### config.mk
export PLATFORM = asap7
export DESIGN_NAME = cii_cursor_writer_flat
export DESIGN_NICKNAME = d
export VERILOG_FILES = /design/src/rtl/cii_cursor_writer_if.sv /design/src/rtl/cii_cursor_writer.sv /design/src/flat_wrapper.sv
export SDC_FILE = /design/constraint.sdc
export NUM_CORES = 1
export LEC_CHECK = 0
export ABC_AREA = 1
export BUFFER_PORTS_ARGS = -buffer_cell BUFx4_ASAP7_75t_R
export CORE_MARGIN = 1
export CORE_UTILIZATION = 54
export CORNER = TC
export DETAILED_ROUTE_END_ITERATION = 10
export PLACE_DENSITY = 0.79
export SLEW_MARGIN = 30
export SYNTH_ARGS = -nofsm -noshare
export SYNTH_HDL_FRONTEND = slang
export SYNTH_SLANG_ARGS = --single-unit
### constraint.sdc
# times in ps, capacitances in fF
create_clock -name clk -period 280 [get_ports clk]
set_input_delay 42 -clock clk [delete_from_list [all_inputs] [get_ports clk]]
set_output_delay 42 -clock clk [all_outputs]
set_load 2 [all_outputs]
### src/rtl/cii_cursor_writer_if.sv
// Keyboard-side handshake, clear request, RAM write port and cursor/busy status
// for the character table writer.
interface cii_cursor_writer_if;
  logic       in_valid;
  logic [7:0] in_ascii;
  logic       in_ready;
  logic       clear;
  logic       we;
  logic [6:0] char_x_we;
  logic [4:0] char_y_we;
  logic [7:0] ascii_we;
  logic [6:0] cur_x;
  logic [4:0] cur_y;
  logic       busy;

  modport master (
    output in_valid, in_ascii, clear,
    input  in_ready, we, char_x_we, char_y_we, ascii_we, cur_x, cur_y, busy
  );

  modport slave (
    input  in_valid, in_ascii, clear,
    output in_ready, we, char_x_we, char_y_we, ascii_we, cur_x, cur_y, busy
  );
endinterface

### src/rtl/cii_cursor_writer.sv
// Write-side controller for the 70x30 character table: blanks the screen, then
// places typed characters at the cursor. Optional tab stops via CII_TAB_EN.
module cii_cursor_writer #(
  parameter int         COLS  = 70,
  parameter int         ROWS  = 30,
  parameter logic [7:0] BLANK = 8'h20
) (
  input logic             clk,
  input logic             rst,
  cii_cursor_writer_if.slave bus
);

  typedef enum logic [0:0] {CLEAR, IDLE} state_e;

  localparam logic [6:0] X_MAX = 7'(COLS - 1);
  localparam logic [4:0] Y_MAX = 5'(ROWS - 1);
  localparam logic [4:0] Y_END = 5'(ROWS);

  state_e     state_q, state_d;
  logic [6:0] sx_q, sx_d;
  logic [4:0] sy_q, sy_d;
  logic [6:0] cx_q, cx_d;
  logic [4:0] cy_q, cy_d;
  logic       we_q, we_d;
  logic [6:0] wx_q, wx_d;
  logic [4:0] wy_q, wy_d;
  logic [7:0] wa_q, wa_d;
  logic       busy_q, busy_d;
  logic       in_ready;
  logic       hs;
  logic [7:0] code;
`ifdef CII_TAB_EN
  logic [7:0] tab_x;
`endif

  function automatic logic [4:0] next_row(input logic [4:0] y);
    return (y == Y_MAX) ? 5'd0 : y + 5'd1;
  endfunction

  assign in_ready = (state_q == IDLE) && !bus.clear;
  assign hs       = bus.in_valid && in_ready;
  assign code     = bus.in_ascii;

  always_comb begin
    state_d = state_q;
    sx_d    = sx_q;
    sy_d    = sy_q;
    cx_d    = cx_q;
    cy_d    = cy_q;
    we_d    = 1'b0;
    wx_d    = wx_q;
    wy_d    = wy_q;
    wa_d    = wa_q;
    busy_d  = busy_q;
`ifdef CII_TAB_EN
    tab_x   = {1'b0, cx_q | 7'h07} + 8'd1;
`endif
    case (state_q)
      CLEAR: begin
        if (bus.clear) begin
          // Restart: (0,0) goes out now, the sweep resumes from (1,0).
          we_d = 1'b1;
          wx_d = 7'd0;
          wy_d = 5'd0;
          wa_d = BLANK;
          sx_d = 7'd1;
          sy_d = 5'd0;
        end else if (sy_q == Y_END) begin
          state_d = IDLE;
          busy_d  = 1'b0;
          cx_d    = 7'd0;
          cy_d    = 5'd0;
        end else begin
          we_d = 1'b1;
          wx_d = sx_q;
          wy_d = sy_q;
          wa_d = BLANK;
          if (sx_q == X_MAX) begin
            sx_d = 7'd0;
            sy_d = sy_q + 5'd1;
          end else begin
            sx_d = sx_q + 7'd1;
          end
        end
      end
      IDLE: begin
        if (bus.clear) begin
          state_d = CLEAR;
          busy_d  = 1'b1;
          sx_d    = 7'd0;
          sy_d    = 5'd0;
        end else if (hs) begin
          if (code >= 8'h20 && code <= 8'h7E) begin
            we_d = 1'b1;
            wx_d = cx_q;
            wy_d = cy_q;
            wa_d = code;
            if (cx_q == X_MAX) begin
              cx_d = 7'd0;
              cy_d = next_row(cy_q);
            end else begin
              cx_d = cx_q + 7'd1;
            end
          end else if (code == 8'h0A || code == 8'h0D) begin
            cx_d = 7'd0;
            cy_d = next_row(cy_q);
          end else if (code == 8'h08) begin
            if (cx_q != 7'd0) begin
              cx_d = cx_q - 7'd1;
            end else if (cy_q != 5'd0) begin
              cx_d = X_MAX;
              cy_d = cy_q - 5'd1;
            end
            // Blank lands on the post-move cell, so compute it from the _d values.
            we_d = 1'b1;
            wx_d = cx_d;
            wy_d = cy_d;
            wa_d = BLANK;
          end
`ifdef CII_TAB_EN
          else if (code == 8'h09) begin
            if (tab_x >= 8'(COLS)) begin
              cx_d = 7'd0;
              cy_d = next_row(cy_q);
            end else begin
              cx_d = tab_x[6:0];
            end
          end
`endif
        end
      end
      default: state_d = CLEAR;
    endcase
  end

  always_ff @(posedge clk or negedge rst) begin
    if (!rst) begin
      state_q <= CLEAR;
      sx_q    <= 7'd0;
      sy_q    <= 5'd0;
      cx_q    <= 7'd0;
      cy_q    <= 5'd0;
      we_q    <= 1'b0;
      wx_q    <= 7'd0;
      wy_q    <= 5'd0;
      wa_q    <= 8'd0;
      busy_q  <= 1'b1;
    end else begin
      state_q <= state_d;
      sx_q    <= sx_d;
      sy_q    <= sy_d;
      cx_q    <= cx_d;
      cy_q    <= cy_d;
      we_q    <= we_d;
      wx_q    <= wx_d;
      wy_q    <= wy_d;
      wa_q    <= wa_d;
      busy_q  <= busy_d;
    end
  end

  assign bus.in_ready  = in_ready;
  assign bus.we        = we_q;
  assign bus.char_x_we = wx_q;
  assign bus.char_y_we = wy_q;
  assign bus.ascii_we  = wa_q;
  assign bus.cur_x     = cx_q;
  assign bus.cur_y     = cy_q;
  assign bus.busy      = busy_q;

endmodule

### src/flat_wrapper.sv
// flat-port wrapper written by rule: the top's interface ports become plain ports
module cii_cursor_writer_flat 
#(
  parameter int         COLS  = 70,
  parameter int         ROWS  = 30,
  parameter logic [7:0] BLANK = 8'h20
)
  (clk, rst, bus_in_valid, bus_in_ascii, bus_clear, bus_in_ready, bus_we, bus_char_x_we, bus_char_y_we, bus_ascii_we, bus_cur_x, bus_cur_y, bus_busy);
  cii_cursor_writer_if bus_i ();
  input logic clk;
  input logic rst;
  input wire logic [$bits(bus_i.in_valid)-1:0] bus_in_valid;
  input wire logic [$bits(bus_i.in_ascii)-1:0] bus_in_ascii;
  input wire logic [$bits(bus_i.clear)-1:0] bus_clear;
  output wire logic [$bits(bus_i.in_ready)-1:0] bus_in_ready;
  output wire logic [$bits(bus_i.we)-1:0] bus_we;
  output wire logic [$bits(bus_i.char_x_we)-1:0] bus_char_x_we;
  output wire logic [$bits(bus_i.char_y_we)-1:0] bus_char_y_we;
  output wire logic [$bits(bus_i.ascii_we)-1:0] bus_ascii_we;
  output wire logic [$bits(bus_i.cur_x)-1:0] bus_cur_x;
  output wire logic [$bits(bus_i.cur_y)-1:0] bus_cur_y;
  output wire logic [$bits(bus_i.busy)-1:0] bus_busy;
  assign bus_i.in_valid = bus_in_valid;
  assign bus_i.in_ascii = bus_in_ascii;
  assign bus_i.clear = bus_clear;
  assign bus_in_ready = bus_i.in_ready;
  assign bus_we = bus_i.we;
  assign bus_char_x_we = bus_i.char_x_we;
  assign bus_char_y_we = bus_i.char_y_we;
  assign bus_ascii_we = bus_i.ascii_we;
  assign bus_cur_x = bus_i.cur_x;
  assign bus_cur_y = bus_i.cur_y;
  assign bus_busy = bus_i.busy;
  cii_cursor_writer #(.COLS(COLS), .ROWS(ROWS), .BLANK(BLANK)) u_core (.clk(clk), .rst(rst), .bus(bus_i));
endmodule
* Word level (Yosys, flattened, before mapping)
Cells that the tools add are included.
Word-level totals: output and inout bits 35, register bits after elaboration 47, memories kept 0, logic and storage cells 121, bits in read-only memories 0, bits in latches 0, input bits 12, RAM bits 0
Cells by class: reduce and logical (&&, ||, !) cells 13, div/mod/pow operators 0, add/subtract/negate cells 6, bitwise gates (word level) 1, shift-type cells 0, multipliers 0, equality and inequality tests 18, $lt $le $gt $ge 2, multiplexer cells 71
Operators by type and width (number):
- 7-bit 2-to-1 mux | 20
- 5-bit 2-to-1 mux | 21
- 8-bit 2-to-1 mux | 7
- 7-bit case mux with 2 select lines | 3
- 5-bit case mux with 2 select lines | 3
- 8-bit by 4-bit equality test with 1-bit output, second input constant | 3
- 8-bit case mux with 2 select lines | 1
- 7-bit by 1-bit adder with 7-bit output, second input constant | 2
- 7-bit equality test, second input constant | 2
- 1-bit 2-to-1 mux | 13
- 3-bit inequality test, second input constant | 4
- 5-bit by 1-bit adder with 5-bit output, second input constant | 2
- 5-bit equality test, second input constant | 2
- 5-bit AND reduction | 2
- 8-bit by 6-bit >= comparator with 1-bit output, second input constant | 1
- 8-bit by 7-bit <= comparator with 1-bit output, second input constant | 1
- 2-bit inequality test, second input constant | 4
- 7-bit nonzero test | 1
- 7-bit by 1-bit subtractor with 7-bit output, second input constant | 1
- 1-bit case mux with 2 select lines | 3
- 3-bit AND reduction | 2
- 6-bit AND reduction | 1
- 5-bit nonzero test | 1
- 5-bit by 1-bit subtractor with 5-bit output, second input constant | 1
- 8 further kinds | 10

* Depth between registers and ports, before layout
Gate-level depths: netlist of run 1.
word-level depth 9, mapped depth 10, mapped depth without buffers 10

* Least setup slack after synthesis of run 1
Ideal clock, no wire load.
path kind flip-flop to flip-flop, start point register u_core.sy_q[0], end point register u_core.wx_q[0] (netlist: u_core.bus.char_x_we[0]), setup time 24.1 ps, period minus slack after synthesis 321.2 ps, data arrival time 297.1 ps, required time 255.9 ps, cell stages (with the launch flop) 11, path buffers 2, slack -41.2 ps, cell sequence DFFASRHQNx1 INVx1 NOR2x1 NAND3x1 AND2x2 INVx1 OAI21x1 BUFx2 BUFx2 NOR2x1 AOI21x1
Between the ends: word-level cells in the longest chain between the ends 3
Ends and longest elaborated chain:
- start, declared | RTL line cii_cursor_writer.sv:21 | logic [4:0] sy_q, sy_d;
- start signal, assigned | RTL line cii_cursor_writer.sv:151 | sy_q <= sy_d;
- 5-bit equality test | RTL line cii_cursor_writer.sv:68 | end else if (sy_q == Y_END) begin
- 3-bit inequality test (no line)
- 5-bit AND reduction (no line)
- end signal, assigned | RTL line cii_cursor_writer.sv:155 | wx_q <= wx_d;
- end, declared | RTL line cii_cursor_writer.sv:25 | logic [6:0] wx_q, wx_d;
No other way between the ends. A chain may end at the register's enable or synchronous reset.

* Final worst setup path of run 1
start point register u_core.state_q, end point register u_core.cx_q[1] (netlist: u_core.bus.cur_x[1])
Between the ends: word-level cells in the longest chain between the ends 4, elaborated cells on any way between the ends 10, classes of those cells eq/ne: 5; mux: 1; bitwise: 1; reduce/logical: 3
Ends and longest elaborated chain:
- start, declared | RTL line cii_cursor_writer.sv:19 | state_e state_q, state_d;
- start signal, assigned | RTL line cii_cursor_writer.sv:149 | state_q <= state_d;
- 1-bit logical AND | RTL line cii_cursor_writer.sv:40 | assign in_ready = (state_q == IDLE) && !bus.clear;
- 1-bit logical AND | RTL line cii_cursor_writer.sv:41 | assign hs = bus.in_valid && in_ready;
- 2-bit inequality test (no line)
- 5-bit AND reduction (no line)
- end signal, assigned | RTL line cii_cursor_writer.sv:141 | cx_q <= 7'd0;
- end signal, assigned | RTL line cii_cursor_writer.sv:152 | cx_q <= cx_d;
- end, declared | RTL line cii_cursor_writer.sv:22 | logic [6:0] cx_q, cx_d;
Parallel ways exist; a longest one is shown, timed or not.

==> impl_metrics.env, run 1 <==
export IMPL_layout_min_cycle_time_ps=275
export IMPL_coreArea_sq_um=96.6
export IMPL_rows=36
export IMPL_clk_root_buffer_cell="BUFx2"
export IMPL_initial_core_util_pct=55.6
export IMPL_holdWs_ps=6.31
export IMPL_synth_seq_cells=46
export IMPL_hold_viol_final=0
export IMPL_leakagePower_nw=60.3
export IMPL_path_cells="NOR2x1 > AND2x2 > INVx1 > NAND2x1 > OAI21x1 > BUFx3 > OAI21x1"
export IMPL_synth_top_cell_by_area="DFFASRHQNx1"
export IMPL_cts_buffers=5
export IMPL_sw_frac_of_total_pct=46.9
export IMPL_grt_overflow=0
export IMPL_worst_path_most_repeated_cell="OAI21x1"
export IMPL_dr_first_iter_drc_count=78
export IMPL_fmax_mhz=3640
export IMPL_tightest_slew_ps=136
export IMPL_port_buffers=45
export IMPL_ant_nets=0
export IMPL_cp_end_kind="register"
export IMPL_crit_start="u_core.state_q$_DFF_PN0_"
export IMPL_reg2reg_depth=7
export IMPL_postPlaceCellArea_sq_um=65.8
export IMPL_die_y_um=12.0
export IMPL_r2r_start="u_core.state_q$_DFF_PN0_"
export IMPL_crit_path_max_incr_delay_ps=77
export IMPL_avgViaCountPerCell=6.30
export IMPL_cts_htree_levels=2
export IMPL_seqCellArea_sq_um=17.4
export IMPL_timing_final_crit_share_pct=98.1
export IMPL_cts_tree="built"
export IMPL_required_ps=319
export IMPL_critPathLaunchType="register"
export IMPL_routabilityCongestion=0.570
export IMPL_vdd_drop_max_mv=3.12
export IMPL_ios=47
export IMPL_yosysWarningCount=1
export IMPL_critPathBufInv=2
export IMPL_clockBufferDepth=2
export IMPL_synth_distinct_cells=28
export IMPL_synth_avg_cell_area_sq_um=0.123
export IMPL_drv_cap=0
export IMPL_hold_path_class="primary input to async pin"
export IMPL_crit_arrival_ps=314
export IMPL_grt_pass1_vias=3844
export IMPL_synth_top_cell_area_share_pct=32.5
export IMPL_p_comb_share_pct=53.5
export IMPL_power_density_nw_per_um2=8000
export IMPL_fin_util_pct=70.5
export IMPL_dieArea_sq_um=143
export IMPL_skew_ps=7.21
export IMPL_synth_cells=438
export IMPL_clk_pin_slew_worst_paths_ps=46
export IMPL_syn2layout_area_growth_pct=26.7
export IMPL_ys_seq_area_share_pct=32.5
export IMPL_final_max_slew_viol_count=0
export IMPL_crit_family="flip-flops"
export IMPL_synthTopCellsByArea="DFFASRHQNx1 32%, OAI21x1 13%, NAND2x1 12%"
export IMPL_vias=4110
export IMPL_power_frac_clock_pct=16.8
export IMPL_dr_pass1_iters=3
export IMPL_cp_slowest_cell="DFFASRHQNx1"
export IMPL_final_area_sq_um=68.0
export IMPL_grt_max_degree=47
export IMPL_clock_sinks=46
export IMPL_syn_area_sq_um=53.7
export IMPL_multi_input_area_sq_um=32.1
export IMPL_power_mw=0.545
export IMPL_remaining_drc_errors=0
export IMPL_nets=591
export IMPL_drive_gt1_share_pct=29.0
export IMPL_grtUsageTotal_pct=9.81
export IMPL_nFillCells=538
export IMPL_wirelength_um=1160
export IMPL_die_x_um=12.0
export IMPL_insertedDiodeCount=0
export IMPL_setup_violations=0
export IMPL_cell_internal_pwr_mw=0.289
export IMPL_relSlewSlack_pct=57.3
export IMPL_clk_latency_ps=58
export IMPL_crit_type="register to register"
export IMPL_power_net_switching_mw=0.255
export IMPL_rsz0062_at_grt="true"
export IMPL_status="finished, final reports clean"
export IMPL_crit_fanout=6
export IMPL_seqPwrFrac_pct=29.7
export IMPL_dpl_hpwl_um=918
export IMPL_finalSetupTns_ps=0
export IMPL_crit_cells=7
export IMPL_avgRoutedWirePerCell_um=1.78
export IMPL_grt_pass1_wl_um=1860
[worst paths after layout]
| kind | slack [ps] | to |
|---|---|---|
| max | 5 | u_core.bus.cur_x[1]$_DFFE_PN0P_ |
| min | 6 | u_core.bus.we$_DFF_PN0_ |
| max reg2reg | 5 | u_core.bus.cur_x[1]$_DFFE_PN0P_ |
| min reg2reg | 54 | u_core.bus.char_y_we[4]$_DFFE_PN0P_ |
| max in group asynchronous | 197 | u_core.bus.busy$_DFFE_PN1P_ |
| min in group clk | 9 | u_core.bus.ascii_we[3]$_DFFE_PN0P_ |
[cells in the final DEF, fill, tap and decap left out]
master and n:
AO21x1 11, OAI21x1 61, OA21x2 7, AO21x2 1, AO221x1 1, AND2x2 12
TIELOx1 1, AOI22x1 1, OAI22x1 4, AND4x1 2, OR3x1 4, DFFASRHQNx1 46
INVx3 3, INVx2 9, NAND3x1 11, AND3x1 7, TIEHIx1 46, NAND2x2 6
XOR2x2 9, BUFx3 49, OR2x2 1, BUFx4 45, BUFx2 8, AOI21x1 27
NOR2x2 7, NOR3x1 5, INVx1 62, BUFx6f 9, OR4x1 1, NOR2x1 52
NAND2x1 68, INVx4 1, AND2x4 1, AO22x1 2
[registers in the layout, indices dropped and copies added (netlist names)]
name                  cells
u_core.bus.ascii_we       7
u_core.bus.busy           1
u_core.bus.char_x_we      7
u_core.bus.char_y_we      5
u_core.bus.cur_x          7
u_core.bus.cur_y          5
u_core.bus.we             1
u_core.state_q            1
u_core.sx_q               7
u_core.sy_q               5
[worst reg2reg max path, stage by stage, from the launching register on]
cell and delay [ps]:
DFFASRHQNx1 77, NOR2x1 18, AND2x2 30, INVx1 22, NAND2x1 25, OAI21x1 29
BUFx3 36, OAI21x1 17
[synth_stat cells (all sizes together)]
library cell	count
AND2	13
OAI21	61
AO22	2
AOI21	27
OAI22	4
AO221	1
AOI22	1
NOR3	5
NAND2	73
DFFASRHQN	46
NAND3	11
INV	73
TIELO	1
AO21	12
TIEHI	1
OR4	1
OR2	1
NOR2	59
XOR2	9
BUF	17
AND4	2
OR3	4
OA21	7
AND3	7
[through the flow]
| step | std cells | setup slack [ps] |
|---|---|---|
| after floorplan | 483 | -12.4 |
| after global placement | 628 | 7.36 |
| after detailed placement | 628 | -0.706 |
| after CTS | 637 | 1.59 |
| after global routing | 652 | -2.29 |
| final | 652 | 5.32 |
[power groups by stage]
stage,combinational (mW),clock [mW],sequential [mW]
after global routing,0.304,0.0967,0.163
after global placement,0.274,0,0.166
after detailed placement,0.277,0,0.167
after floorplan,0.203,0,0.165
after CTS,0.278,0.0925,0.162
final,0.291,0.0915,0.162
[layout make-up]
cell class	instances	share of cell area [%]
Inverter	73	4.97
Sequential cell	46	25.6
Timing Repair Buffer	105	15.2
Tap cell	72	3.09
Clock inverter	2	0.236
Tie cell	47	3.02
Clock buffer	6	0.643
Multi-Input combinational cell	301	47.2
[repair_timing]
action	4_1_cts	5_1_grt
endpoints found under the setup margin	0	16
hold buffers	1	0
setup buffers	0	12
resized for setup	0	7
endpoints found under the hold margin	14	0
[cell families after synthesis]
group	count (synthesis)	share of synthesized area, %
compound gates	115	24.5
xor+xnor	9	2.69
buf+inv	90	8.58
flops	46	32.5
other cells	2	0.163
simple gates	176	31.6
[per-layer routing]
layer  wire (um)  track usage, %  vias to the layer above  part of all wire (%)
M1             -               -                     1614                     -
M2           419            22.9                     2252                    36
M3           619            21.1                      219                    53
M4            93            1.67                       25                   8.0
M5            27            1.69                        0                   2.3
M6             0               0                        0                     0
M7             0               0                        -                     0
(Power assumes the default switching activity.)
==> run 2: changes to the inputs <==
--- a/config.mk
+++ b/config.mk
@@ -8,10 +8,11 @@
 export ABC_AREA = 1
 export BUFFER_PORTS_ARGS = -buffer_cell BUFx4_ASAP7_75t_R
 export CORE_MARGIN = 1
-export CORE_UTILIZATION = 54
+export CORE_UTILIZATION = 55
 export CORNER = TC
+export CTS_BUF_LIST = BUFx4_ASAP7_75t_R BUFx8_ASAP7_75t_R
 export DETAILED_ROUTE_END_ITERATION = 10
-export PLACE_DENSITY = 0.79
+export PLACE_DENSITY = 0.8
 export SLEW_MARGIN = 30
 export SYNTH_ARGS = -nofsm -noshare
 export SYNTH_HDL_FRONTEND = slang
==> impl_metrics.env, run 2 (synthesis gave the netlist of run 1 again) <==
export IMPL_status="finished with violations"
export IMPL_violations="negative hold slack"
export IMPL_vias=4032
export IMPL_nets=583
export IMPL_p_comb_share_pct=52.6
export IMPL_critPathBufInv=3
export IMPL_nFillCells=521
export IMPL_final_cell_mix="67 x NAND2x1, 63 x INVx1, 61 x OAI21x1"
export IMPL_syn2layout_area_growth_pct=25.6
export IMPL_leakagePower_nw=58.8
export IMPL_final_max_slew_viol_count=0
export IMPL_drv_cap=0
export IMPL_die_y_um=11.9
export IMPL_power_frac_clock_pct=18.8
export IMPL_crit_fanout=9
export IMPL_clk_root_buffer_cell="BUFx4"
export IMPL_power_net_switching_mw=0.255
export IMPL_mostFrequentLayoutCell="NAND2x1"
export IMPL_grt_pass1_vias=3849
export IMPL_rsz0062_at_grt="false"
export IMPL_initial_core_util_pct=56.2
export IMPL_crit_path_max_incr_delay_ps=69
export IMPL_dr_pass1_iters=4
export IMPL_holdWs_ps=-0.285
export IMPL_tightest_slew_ps=113
export IMPL_remaining_drc_errors=0
export IMPL_relSlewSlack_pct=64.7
export IMPL_power_mw=0.569
export IMPL_rows=36
export IMPL_dpl_hpwl_um=919
export IMPL_clockBufferDepth=2
export IMPL_cp_slowest_cell="DFFASRHQNx1"
export IMPL_clock_sinks=46
export IMPL_layout_min_cycle_time_ps=267
export IMPL_clk_pin_slew_worst_paths_ps=27
export IMPL_final_area_sq_um=67.4
export IMPL_skew_ps=3.98
export IMPL_drive_gt1_share_pct=27.8
export IMPL_wirelength_um=1110
export IMPL_die_x_um=11.9
export IMPL_critPathLaunchType="register"
export IMPL_coreArea_sq_um=95.5
export IMPL_crit_arrival_ps=308
export IMPL_cts_tree="built"
export IMPL_fmax_mhz=3750
export IMPL_vdd_drop_max_mv=2.78
export IMPL_power_density_nw_per_um2=8430
export IMPL_seqPwrFrac_pct=28.5
export IMPL_cts_buffers=5
export IMPL_grtUsageTotal_pct=10.0
export IMPL_cts_htree_levels=2
export IMPL_cell_internal_pwr_mw=0.314
export IMPL_crit_type="register to register"
export IMPL_hold_viol_final=1
export IMPL_postPlaceCellArea_sq_um=65.9
export IMPL_grt_max_degree=47
export IMPL_dr_first_iter_drc_count=41
export IMPL_ant_nets=0
export IMPL_port_buffers=45
export IMPL_dieArea_sq_um=141
export IMPL_routabilityCongestion=0.577
export IMPL_sw_frac_of_total_pct=44.9
export IMPL_setup_violations=0
export IMPL_avgRoutedWirePerCell_um=1.72
export IMPL_grt_overflow=0
export IMPL_worst_path_most_repeated_cell="NAND2x1"
export IMPL_cp_end_kind="register"
export IMPL_insertedDiodeCount=0
export IMPL_clk_latency_ps=58
export IMPL_required_ps=321
export IMPL_grt_pass1_wl_um=1810
export IMPL_timing_final_crit_share_pct=95.3
export IMPL_avgViaCountPerCell=6.26
export IMPL_ios=47
export IMPL_path_cells="INVx2 > NOR2x1 > NAND3x1 > INVx1 > NAND2x1 > NAND2x1 > OAI21x1 > BUFx6f > OAI21x1 > NAND2x1"
export IMPL_crit_family="simple AND/OR/NAND/NOR gates"
export IMPL_hold_path_class="primary input to async pin"
-- run 2: what timing repair did --
item                                    4_1_cts  5_1_grt
endpoints found under the setup margin        0       12
gates resized for setup                       0        4
hold endpoints to repair                      0        0
setup buffers                                 0        6
hold buffers                                  0        0
-- run 2: worst paths after layout --
kind / from / endpoint / slack [ps] / depth (start not counted)
max in group asynchronous: rst / u_core.bus.busy$_DFFE_PN1P_ / 221 / 1
min in group clk: bus_in_ascii[3] / u_core.bus.ascii_we[3]$_DFFE_PN0P_ / 13 / 3
min reg2reg: u_core.bus.char_y_we[4]$_DFFE_PN0P_ / u_core.bus.char_y_we[4]$_DFFE_PN0P_ / 56 / 1
max reg2reg: u_core.sy_q[0]$_DFFE_PN0P_ / u_core.bus.cur_x[6]$_DFFE_PN0P_ / 13 / 10
max: u_core.sy_q[0]$_DFFE_PN0P_ / u_core.bus.cur_x[6]$_DFFE_PN0P_ / 13 / 10
min: rst / u_core.bus.ascii_we[6]$_DFFE_PN0P_ / -0.3 / 1
-- run 2: layer usage --
metal  GRT usage [%]  up-vias  wire [um]  part of all wire, %
M7                 0        -          0                    0
M6                 0        0          0                    0
M5              2.07        0         23                  2.1
M4              2.05       24        116                   10
M3              21.6      206        582                   52
M2              22.9     2205        388                   35
M1                 -     1597          -                    -
-- run 2: final cells by class --
cell class | instances | area, sq um | area share (%)
multi-input combinational | 300 | 32.0 | 47.4
sequential | 46 | 17.4 | 25.9
timing repair buffer | 98 | 9.72 | 14.4
inverter | 73 | 3.37 | 4.99
tap | 72 | 2.10 | 3.11
tie | 47 | 2.06 | 3.05
clock buffer | 6 | 0.612 | 0.908
clock inverter | 2 | 0.160 | 0.238
-- run 2: power by group through the flow --
stage	clock (mW)	sequential, mW	combinational (mW)
floorplan	0	0.165	0.203
global placement	0	0.166	0.275
detailed placement	0	0.167	0.278
CTS	0.109	0.162	0.279
global route	0.114	0.163	0.312
finish	0.107	0.162	0.299
-- run 2: worst reg2reg max path: cells and delay by family, from the launching register on --
kind	cells	stage delay, ps
compound gates	2	32
flops	1	69
simple gates	5	90
buf+inv	3	60
-- run 2: per-stage QoR --
stage	cells	setup slack [ps]	setup TNS (ps)	hold slack [ps]	util, %
2_1_floorplan	483	-12.4	-67.4	15.3	-
6_report	644	13.1	0	-0.285	70.6
4_1_cts	638	4.54	0	1.99	69.8
5_1_grt	644	2.50	0	0.974	70.6
3_5_place_dp	630	-2.13	-2.13	57.0	69.0
3_3_place_gp	630	3.31	0	56.4	69.0
